File: config.mk
export PLATFORM = asap7
export DESIGN_NAME = bcd_to_bin_flat
export DESIGN_NICKNAME = d
export VERILOG_FILES = /design/src/rtl/bcd_to_bin_if.sv /design/src/rtl/bcd_to_bin.sv /design/src/flat_wrapper.sv
export SDC_FILE = /design/constraint.sdc
export NUM_CORES = 1
export LEC_CHECK = 0
export BUFFER_PORTS_ARGS = -buffer_cell BUFx2_ASAP7_75t_R
export CELL_PAD_IN_SITES_DETAIL_PLACEMENT = 1
export CELL_PAD_IN_SITES_GLOBAL_PLACEMENT = 1
export CORE_ASPECT_RATIO = 1.4
export CORE_MARGIN = 1
export CORE_UTILIZATION = 40
export CORNER = TC
export DETAILED_ROUTE_END_ITERATION = 12
export PLACE_DENSITY = 0.69
export SETUP_SLACK_MARGIN = 30.0
export SLEW_MARGIN = 20
export SYNTH_ARGS = -nofsm -noshare
export SYNTH_HDL_FRONTEND = slang
export SYNTH_SLANG_ARGS = --single-unit
export TNS_END_PERCENT = 5
File: constraint.sdc
# times in ps, capacitances in fF
create_clock -name clk_i -period 270 [get_ports clk_i]
set_input_delay 27 -clock clk_i [delete_from_list [all_inputs] [get_ports clk_i]]
set_output_delay 27 -clock clk_i [all_outputs]
set_load 1 [all_outputs]
File: src/rtl/bcd_to_bin_if.sv
`default_nettype none
// ============================================================================
// Module   : bcd_to_bin_if
// Purpose  : Request/response bundle for the BCD-to-binary converter.
//            master : issues start_i with tens_i/ones_i and observes results
//            slave  : the converter; returns bin_o, valid_o, busy_o, err_o
// Signals  : start_i  conversion request
//            tens_i   BCD tens digit (0-9)
//            ones_i   BCD ones digit (0-9)
//            bin_o    registered binary result
//            valid_o  one-cycle pulse, new bin_o
//            busy_o   conversion in progress
//            err_o    one-cycle pulse, request rejected (non-BCD digit)
// Revision : 1.0 - initial release
// ============================================================================
interface bcd_to_bin_if #(
    parameter int N_SHIFT = 7
);
    logic               start_i;
    logic [3:0]         tens_i;
    logic [3:0]         ones_i;
    logic [N_SHIFT-1:0] bin_o;
    logic               valid_o;
    logic               busy_o;
    logic               err_o;

    modport master (
        output start_i, tens_i, ones_i,
        input  bin_o, valid_o, busy_o, err_o
    );

    modport slave (
        input  start_i, tens_i, ones_i,
        output bin_o, valid_o, busy_o, err_o
    );
endinterface
`default_nettype wire

File: src/rtl/bcd_to_bin.sv
`default_nettype none
// ============================================================================
// Module   : bcd_to_bin
// Purpose  : Two-digit BCD to binary converter using a sequential reverse
//            double-dabble: one shift/correct step per clock, N_SHIFT steps
//            per conversion, one result every N_SHIFT+1 cycles.
// Ports    : clk_i  system clock (rising edge)
//            rst_i  asynchronous active-low reset
//            bus    bcd_to_bin_if.slave (start/tens/ones in,
//                   bin/valid/busy/err out)
// Revision : 1.0 - initial release
// ============================================================================
module bcd_to_bin #(
    parameter int N_SHIFT = 7
) (
    input  wire logic  clk_i,
    input  wire logic  rst_i,
    bcd_to_bin_if.slave bus
);
    localparam int CNT_W = $clog2(N_SHIFT + 1);

    localparam logic [0:0] c_idle  = 1'b0;
    localparam logic [0:0] c_shift = 1'b1;

    logic [0:0]         r_state;
    logic [7:0]         r_bcd;
    logic [N_SHIFT-1:0] r_acc;
    logic [CNT_W-1:0]   r_cnt;
    logic [N_SHIFT-1:0] r_bin;
    logic               r_valid;
    logic               r_err;

    logic               w_legal;
    logic [7:0]         w_bcd_sh;
    logic [7:0]         w_bcd_next;
    logic [N_SHIFT-1:0] w_acc_next;

    assign w_legal = (bus.tens_i <= 4'd9) && (bus.ones_i <= 4'd9);

    // Right shift of {bcd, acc}: the bcd LSB drops into the accumulator MSB.
    assign w_bcd_sh   = {1'b0, r_bcd[7:1]};
    assign w_acc_next = {r_bcd[0], r_acc[N_SHIFT-1:1]};

    // A shifted nibble >= 8 means a "ten" moved down from the digit above
    // as binary weight 8; subtracting 3 restores its decimal weight of 5.
    generate
        for (genvar g = 0; g < 2; g++) begin : g_nibble
            assign w_bcd_next[g*4 +: 4] = (w_bcd_sh[g*4 +: 4] >= 4'd8) ?
                                          (w_bcd_sh[g*4 +: 4] - 4'd3) :
                                           w_bcd_sh[g*4 +: 4];
        end
    endgenerate

    always_ff @(posedge clk_i or negedge rst_i) begin
        if (!rst_i) begin
            r_state <= c_idle;
            r_bcd   <= '0;
            r_acc   <= '0;
            r_cnt   <= '0;
            r_bin   <= '0;
            r_valid <= 1'b0;
            r_err   <= 1'b0;
        end else begin
            r_valid <= 1'b0;
            r_err   <= 1'b0;
            case (r_state)
                c_idle: begin
                    if (bus.start_i) begin
                        if (w_legal) begin
                            r_bcd   <= {bus.tens_i, bus.ones_i};
                            r_acc   <= '0;
                            r_cnt   <= CNT_W'(N_SHIFT);
                            r_state <= c_shift;
                        end else begin
                            r_err   <= 1'b1;
                        end
                    end
                end
                c_shift: begin
                    r_bcd <= w_bcd_next;
                    r_acc <= w_acc_next;
                    r_cnt <= r_cnt - CNT_W'(1);
                    // Last step: publish the accumulator as it leaves this step.
                    if (r_cnt == CNT_W'(1)) begin
                        r_bin   <= w_acc_next;
                        r_valid <= 1'b1;
                        r_state <= c_idle;
                    end
                end
                default: r_state <= c_idle;
            endcase
        end
    end

    assign bus.bin_o   = r_bin;
    assign bus.valid_o = r_valid;
    assign bus.err_o   = r_err;
    assign bus.busy_o  = (r_state == c_shift);

endmodule
`default_nettype wire

File: src/flat_wrapper.sv
// flat-port wrapper written by rule: the top's interface ports become plain ports
module bcd_to_bin_flat 
#(
    parameter int N_SHIFT = 7
)
  (clk_i, rst_i, bus_start_i, bus_tens_i, bus_ones_i, bus_bin_o, bus_valid_o, bus_busy_o, bus_err_o);
  bcd_to_bin_if #(.N_SHIFT(N_SHIFT)) bus_i ();
  input  wire logic clk_i;
  input  wire logic rst_i;
  input wire logic [$bits(bus_i.start_i)-1:0] bus_start_i;
  input wire logic [$bits(bus_i.tens_i)-1:0] bus_tens_i;
  input wire logic [$bits(bus_i.ones_i)-1:0] bus_ones_i;
  output wire logic [$bits(bus_i.bin_o)-1:0] bus_bin_o;
  output wire logic [$bits(bus_i.valid_o)-1:0] bus_valid_o;
  output wire logic [$bits(bus_i.busy_o)-1:0] bus_busy_o;
  output wire logic [$bits(bus_i.err_o)-1:0] bus_err_o;
  assign bus_i.start_i = bus_start_i;
  assign bus_i.tens_i = bus_tens_i;
  assign bus_i.ones_i = bus_ones_i;
  assign bus_bin_o = bus_i.bin_o;
  assign bus_valid_o = bus_i.valid_o;
  assign bus_busy_o = bus_i.busy_o;
  assign bus_err_o = bus_i.err_o;
  bcd_to_bin #(.N_SHIFT(N_SHIFT)) u_core (.clk_i(clk_i), .rst_i(rst_i), .bus(bus_i));
endmodule
==> impl_metrics.py, run 1 <==
metrics = {
    "outcome": {
        "outcome": "complete, no violations",
    },
    "worst_setup_path": {
        "critPathMaxFanout": 8,
        "end_kind": "output pin",
        "slowest_stage": "DFFASRHQNx1",
        "worstPathRequired_ps": 243,
        "start_kind": "flip-flop",
        "cp_cell_sequence": "INVx3 -> BUFx2",
        "path_buf_inv": 2,
        "worstPathArrival_ps": 194,
        "critical-path-max-stage-delay_ps": 90,
        "worstSetupPathType": "reg2out",
        "worst_path_dominant_cell_family": "flip-flops",
    },
    "clocking": {
        "cts_buffers": 3,
        "htree_levels": 1,
        "cts_tree": "done",
        "cts_resized": 0,
        "clk_pin_slew_ps": 44,
        "clock_path_buffers": 2,
        "clock_sinks": 27,
        "clk_latency_ps": 50,
        "root_buffer": "BUFx2",
    },
    "drt": {
        "drc": 0,
        "routed.top_layer": "M5",
        "wl_per_cell_um": 1.54,
        "drt-vias-per-instance": 5.57,
        "vias": 1348,
        "final_antenna_net_count": 0,
        "wirelength_um": 373,
        "wl_m3_um": 219,
        "drt-initial-drc-count": 8,
        "first_pass_iters": 2,
        "drt-m2-wl_um": 124,
        "m4_length_um": 21,
    },
    "power_and_ir_drop": {
        "seqPwrFrac_pct": 45.4,
        "power.density_nw_per_um2": 21700,
        "netSwitchingPower_uw": 218,
        "internal_power_uw": 342,
        "power_frac_clock_pct": 8.7,
        "combPwrFrac_pct": 45.9,
        "peakVddDrop_uv": 4330,
        "leakage_nw": 14.4,
        "p_sw_share_pct": 38.9,
    },
    "synthesis": {
        "ys_warn_count": 1,
        "synth_common_cells": "DFFASRHQNx1 (27), INVx1 (19), AND3x1 (7)",
        "yosysSeqAreaShare_pct": 47.7,
        "async_flop_share_pct": 100,
        "netlist_instances": 134,
        "synth_largest_area_cell": "DFFASRHQNx1",
        "syn-mean-instance-area_um2": 0.160,
        "yosysUniqueCellTypes": 33,
        "synthFlopType": "DFFASRHQNx1",
        "synthDominantCellAreaShare_pct": 47.7,
        "synthTopCellsByArea": "DFFASRHQNx1 (48%), OA31x2 (6.1%), OAI22x1 (4.1%), INVx1 (3.9%), AOI21x1 (3.3%)",
        "post-synth-top-count-cell": "DFFASRHQNx1",
        "syn_area_um2": 21.5,
        "ys_ff_latch": 27,
    },
    "timing": {
        "maxSlewHeadroom_pct": 61.6,
        "fin_crit_sh_pct": 81.9,
        "tightest_slew_ps": 123,
        "finClkSkew_ps": 5.08,
        "rsz0062_at_grt": "no",
        "max_freq_mhz": 4520,
        "setup_viol": 0,
        "slew_violations": 0,
        "tns_ps": 0,
        "fin_crit_ps": 221,
        "hold_viol_final": 0,
    },
    "job": {
        "drv_cap": 0,
    },
    "floorplanning": {
        "coreArea_um2": 51.5,
        "start_util_pct": 41.7,
        "row_count": 31,
        "die_w_um": 8.19,
        "dieArea_um2": 87.4,
        "die_y_um": 10.7,
        "num_io_pins": 21,
    },
    "min_path": {
        "holdCritPathClass": "in2async",
    },
    "grt": {
        "grt_max_degree": 28,
        "grtUsageTotal_pct": 5.66,
        "grt_pass1_wl_um": 631,
        "grt-ovfl-total": 0,
        "grt_pass1_vias": 1372,
    },
    "cells_and_area": {
        "fin_nets": 192,
        "syn2layout_area_growth_pct": 20.0,
        "antenna_cells": 0,
        "fillers": 349,
        "drive_gt1_share_pct": 32.8,
        "stdcell_count": 242,
    },
    "placement": {
        "dpl.hpwl_um": 302,
        "dp_cells": 237,
        "place.gp.congestion": 0.506,
        "portBuffers": 20,
    },
}
==> metal layers <==
layer  GRT usage, %  vias to the layer above
M1                -                      532
M2             10.1                      771
M3             13.8                       41
M4             1.61                        4
M5             1.68                        0
M6                0                        0
M7                0                        -
==> per-stage QoR <==
step / power (mW) / worst slack (ps) / utilization [%] / hold WS [ps] / instance area (um2)
final: 0.560 / 48.9 / 50.0 / 1.75 / 25.8
after global routing: 0.584 / 41.1 / 50.0 / 4.43 / 25.8
after CTS: 0.565 / 47.1 / 50.0 / 4.04 / 25.8
after detailed placement: 0.519 / 58.5 / 49.3 / 50.9 / 25.4
after global placement: 0.512 / 62.3 / 49.3 / 49.6 / 25.4
after floorplan: 0.471 / 75.7 / - / 5.84 / 22.6
==> cells in the final DEF, fill, tap and decap left out <==
| cell type | netlist | layout |
|---|---|---|
| AND3x1 | 7 | 7 |
| AO21x1 | 3 | 3 |
| NAND3x1 | 1 | 1 |
| INVx3 | 2 | 2 |
| NOR2x1 | 4 | 4 |
| AO33x2 | 1 | 1 |
| NAND2x2 | 1 | 1 |
| AO211x2 | 2 | 2 |
| DFFASRHQNx1 | 27 | 27 |
| NAND2x1 | 5 | 5 |
| OA211x2 | 3 | 3 |
| OA31x2 | 6 | 6 |
| AOI21x1 | 6 | 6 |
| OAI21x1 | 5 | 5 |
| OA21x2 | 6 | 6 |
| BUFx3 | 2 | 3 |
| AND2x2 | 4 | 4 |
| TIEHIx1 | 1 | 27 |
| OAI22x1 | 6 | 6 |
| AO31x2 | 1 | 1 |
| AND4x2 | 1 | 1 |
| OR3x1 | 4 | 4 |
| OR3x2 | 1 | 1 |
| INVx1 | 19 | 19 |
| AND5x1 | 4 | 4 |
| XOR2x2 | 1 | 1 |
| AND4x1 | 2 | 2 |
| NOR2x2 | 1 | 1 |
| BUFx2 | 4 | 25 |
| AOI211x1 | 1 | 1 |
| AO221x2 | 1 | 1 |
==> registers in the layout, summed over array words and instances (netlist names) <==
signal and flops:
u_core.bus.busy_o 1, u_core.bus.valid_o 1, u_core.bus.err_o 1, u_core.r_cnt 3, u_core.bus.bin_o 7, u_core.r_bcd 8
u_core.r_acc 6
==> path summary, 6_finish.rpt <==
path	start	to	slack, ps	depth (start not counted)
setup / recovery	u_core.bus.busy_o	bus_busy_o	49	2
max in group asynchronous	rst_i	u_core.r_bcd[3]	235	2
hold / removal	rst_i	u_core.bus.bin_o[6]	2	2
hold reg to reg	u_core.bus.bin_o[3]	u_core.bus.bin_o[3]	54	1
setup reg to reg	u_core.bus.busy_o	u_core.r_cnt[1]	55	3
min in group clk_i	bus_ones_i[0]	u_core.r_bcd[0]	8	3
==> power groups by stage <==
| stage | clock (mW) | combinational (mW) | sequential [mW] |
|---|---|---|---|
| 2_1_floorplan | 0 | 0.237 | 0.235 |
| 5_1_grt | 0.0525 | 0.272 | 0.260 |
| 3_5_place_dp | 0 | 0.259 | 0.259 |
| 3_3_place_gp | 0 | 0.255 | 0.257 |
| 6_report | 0.0487 | 0.257 | 0.254 |
| 4_1_cts | 0.0498 | 0.260 | 0.255 |
==> repair_timing <==
item                                   CTS  global route
setup buffers                            0             0
endpoints found under the hold margin   27             0
hold buffers                             1             0
==> cell type report <==
class | count | area [um2] | share of cell area [%]
Inverter | 21 | 0.977 | 3.79
Clock buffer | 4 | 0.292 | 1.13
Multi-Input combinational cell | 77 | 9.48 | 36.8
Tap cell | 62 | 1.81 | 7.02
Tie cell | 27 | 1.18 | 4.58
Sequential cell | 27 | 10.2 | 39.7
Timing Repair Buffer | 24 | 1.79 | 6.96
==> logic make-up after synthesis <==
| family | after synthesis | synth area share (%) |
|---|---|---|
| xor+xnor | 1 | 0.747 |
| simple gates | 35 | 16.0 |
| flops | 27 | 47.7 |
| buf+inv | 29 | 7.95 |
| compound gates | 41 | 27.4 |
| other cells | 1 | 0.204 |
No activity file was read; power rests on OpenSTA's default activity.
==> inputs of run 2 (changes only) <==
Clock period 270 ps to 210 ps, I/O delays scaled along.
==> impl_metrics.py, run 2 (same netlist as run 1, synthesis figures left out) <==
metrics = {
    "cells_and_area": {
        "syn2layout_area_growth_pct": 25.7,
        "fin_area_um2": 27.0,
        "mostFrequentLayoutCells": "BUFx2 (28), DFFASRHQNx1 (27), TIEHIx1 (27)",
        "drive_gt1_share_pct": 35.9,
        "antenna_cells": 0,
        "top_register": "u_core.r_bcd",
        "post-route-util_pct": 52.4,
        "largest_reg_flops": 8,
        "final_common_cell": "BUFx2",
        "fin_nets": 204,
    },
    "drt": {
        "drt-vias-per-instance": 5.50,
        "drc": 0,
        "wl_per_cell_um": 1.52,
        "final_antenna_net_count": 0,
        "vias": 1396,
        "drt-initial-drc-count": 39,
        "wirelength_um": 386,
        "first_pass_iters": 2,
    },
    "min_path": {
        "holdCritPathClass": "in2reg",
        "hold_start": "bus_tens_i[2]",
    },
    "clocking": {
        "clock_sinks": 27,
        "cts_tree": "done",
        "root_buffer": "BUFx2",
        "cts_buffers": 3,
        "clk_latency_ps": 51,
        "clock_path_buffers": 2,
        "clk_pin_slew_ps": 45,
        "htree_levels": 1,
    },
    "worst_setup_path": {
        "r2r_setup_slack_ps": 12,
        "crit_start": "u_core.bus.busy_o",
        "r2r_cells": 4,
        "rr_endpoint": "u_core.bus.bin_o[0]",
        "critPathMaxFanout": 10,
        "crit_end": "u_core.bus.bin_o[0]",
        "r2r-start": "u_core.bus.busy_o",
        "worstSetupPathType": "reg2reg",
        "end_kind": "flip-flop",
        "worstPathArrival_ps": 233,
        "start_kind": "flip-flop",
        "worstPathRequired_ps": 245,
    },
    "floorplanning": {
        "row_count": 31,
        "die_w_um": 8.19,
        "coreArea_um2": 51.5,
        "num_io_pins": 21,
        "die_y_um": 10.7,
        "dieArea_um2": 87.4,
        "start_util_pct": 41.7,
    },
    "timing": {
        "hold_viol_final": 0,
        "fin_crit_sh_pct": 94.3,
        "maxSlewHeadroom_pct": 77.0,
        "fin_crit_ps": 198,
        "rsz0062_at_grt": "yes",
        "setup_viol": 0,
        "slew_violations": 0,
        "tightest_slew_ps": 73.5,
        "finClkSkew_ps": 6.56,
        "max_freq_mhz": 5050,
    },
    "placement": {
        "place.gp.congestion": 0.507,
        "place_area_um2": 25.7,
        "portBuffers": 20,
        "dpl.hpwl_um": 308,
    },
    "power_and_ir_drop": {
        "peakVddDrop_uv": 4630,
        "leakage_nw": 16.1,
        "power_uw": 763,
        "power.density_nw_per_um2": 28300,
    },
    "grt": {
        "grt_pass1_vias": 1466,
        "grt_max_degree": 16,
        "grtUsageTotal_pct": 5.91,
        "grt_pass1_wl_um": 665,
        "grt-ovfl-total": 0,
    },
    "job": {
        "drv_cap": 0,
    },
    "outcome": {
        "outcome": "complete, no violations",
    },
}
run 2: area by class of cell:
class / count / area [um2]
fillers: 348 / 24.5
multi-input cells: 79 / 9.65
well taps: 62 / 1.81
repair buffers: 34 / 2.80
clock buffers: 4 / 0.292
flip-flops and latches: 27 / 10.2
inverters: 21 / 1.02
tie cells: 27 / 1.18
run 2: report_power, final:
group / internal (mW) / switching, mW
Sequential: 0.246 / 0.0750
Clock: 0.0196 / 0.0429
Combinational: 0.204 / 0.176
run 2: routing by layer:
| layer | vias up | global-route usage, % | wire length [um] | part of all wire [%] |
|---|---|---|---|---|
| M7 | - | 0 | 0 | 0 |
| M6 | 0 | 0 | 0 | 0 |
| M5 | 0 | 1.53 | 5 | 1.3 |
| M4 | 4 | 1.42 | 18 | 4.7 |
| M3 | 25 | 14.4 | 230 | 60 |
| M2 | 809 | 11.0 | 132 | 34 |
| M1 | 558 | - | - | - |
run 2: worst min-delay path by stage:
stage | end | slack, ps | depth (start not counted)
after global routing | u_core.r_bcd[6] | 2 | 3
after global placement | u_core.r_cnt[1] | 43 | 1
after CTS | u_core.r_bcd[0] | 0.4 | 3
after floorplan | u_core.bus.bin_o[0] | -0.2 | 0
final | u_core.r_bcd[6] | 4 | 3
after detailed placement | u_core.r_cnt[2] | 45 | 1
run 2: per-stage QoR:
stage / setup WS [ps] / TNS, ps / hold WS [ps] / std cells
final: 12.0 / 0 / 4.08 / 254
after global placement: -1.52 / -1.52 / 43.4 / 239
after detailed placement: -4.27 / -4.83 / 45.1 / 239
after global routing: 3.81 / 0 / 2.00 / 254
after floorplan: 21.5 / 0 / -0.163 / 160
after CTS: 10.3 / 0 / 0.397 / 253
run 2: worst max-delay path, stage by stage (launching register included):
cell,delay [ps]
DFFASRHQNx1,73
BUFx5,40
NOR2x1,27
NAND2x1,26
AOI21x1,17
run 2: repair_timing:
action	CTS	global route
setup buffers	4	0
hold buffers	4	1
endpoints found under the setup margin	28	33
pin swaps	2	0
hold endpoints to repair	27	1
cloned	2	0
gates resized for setup	5	1
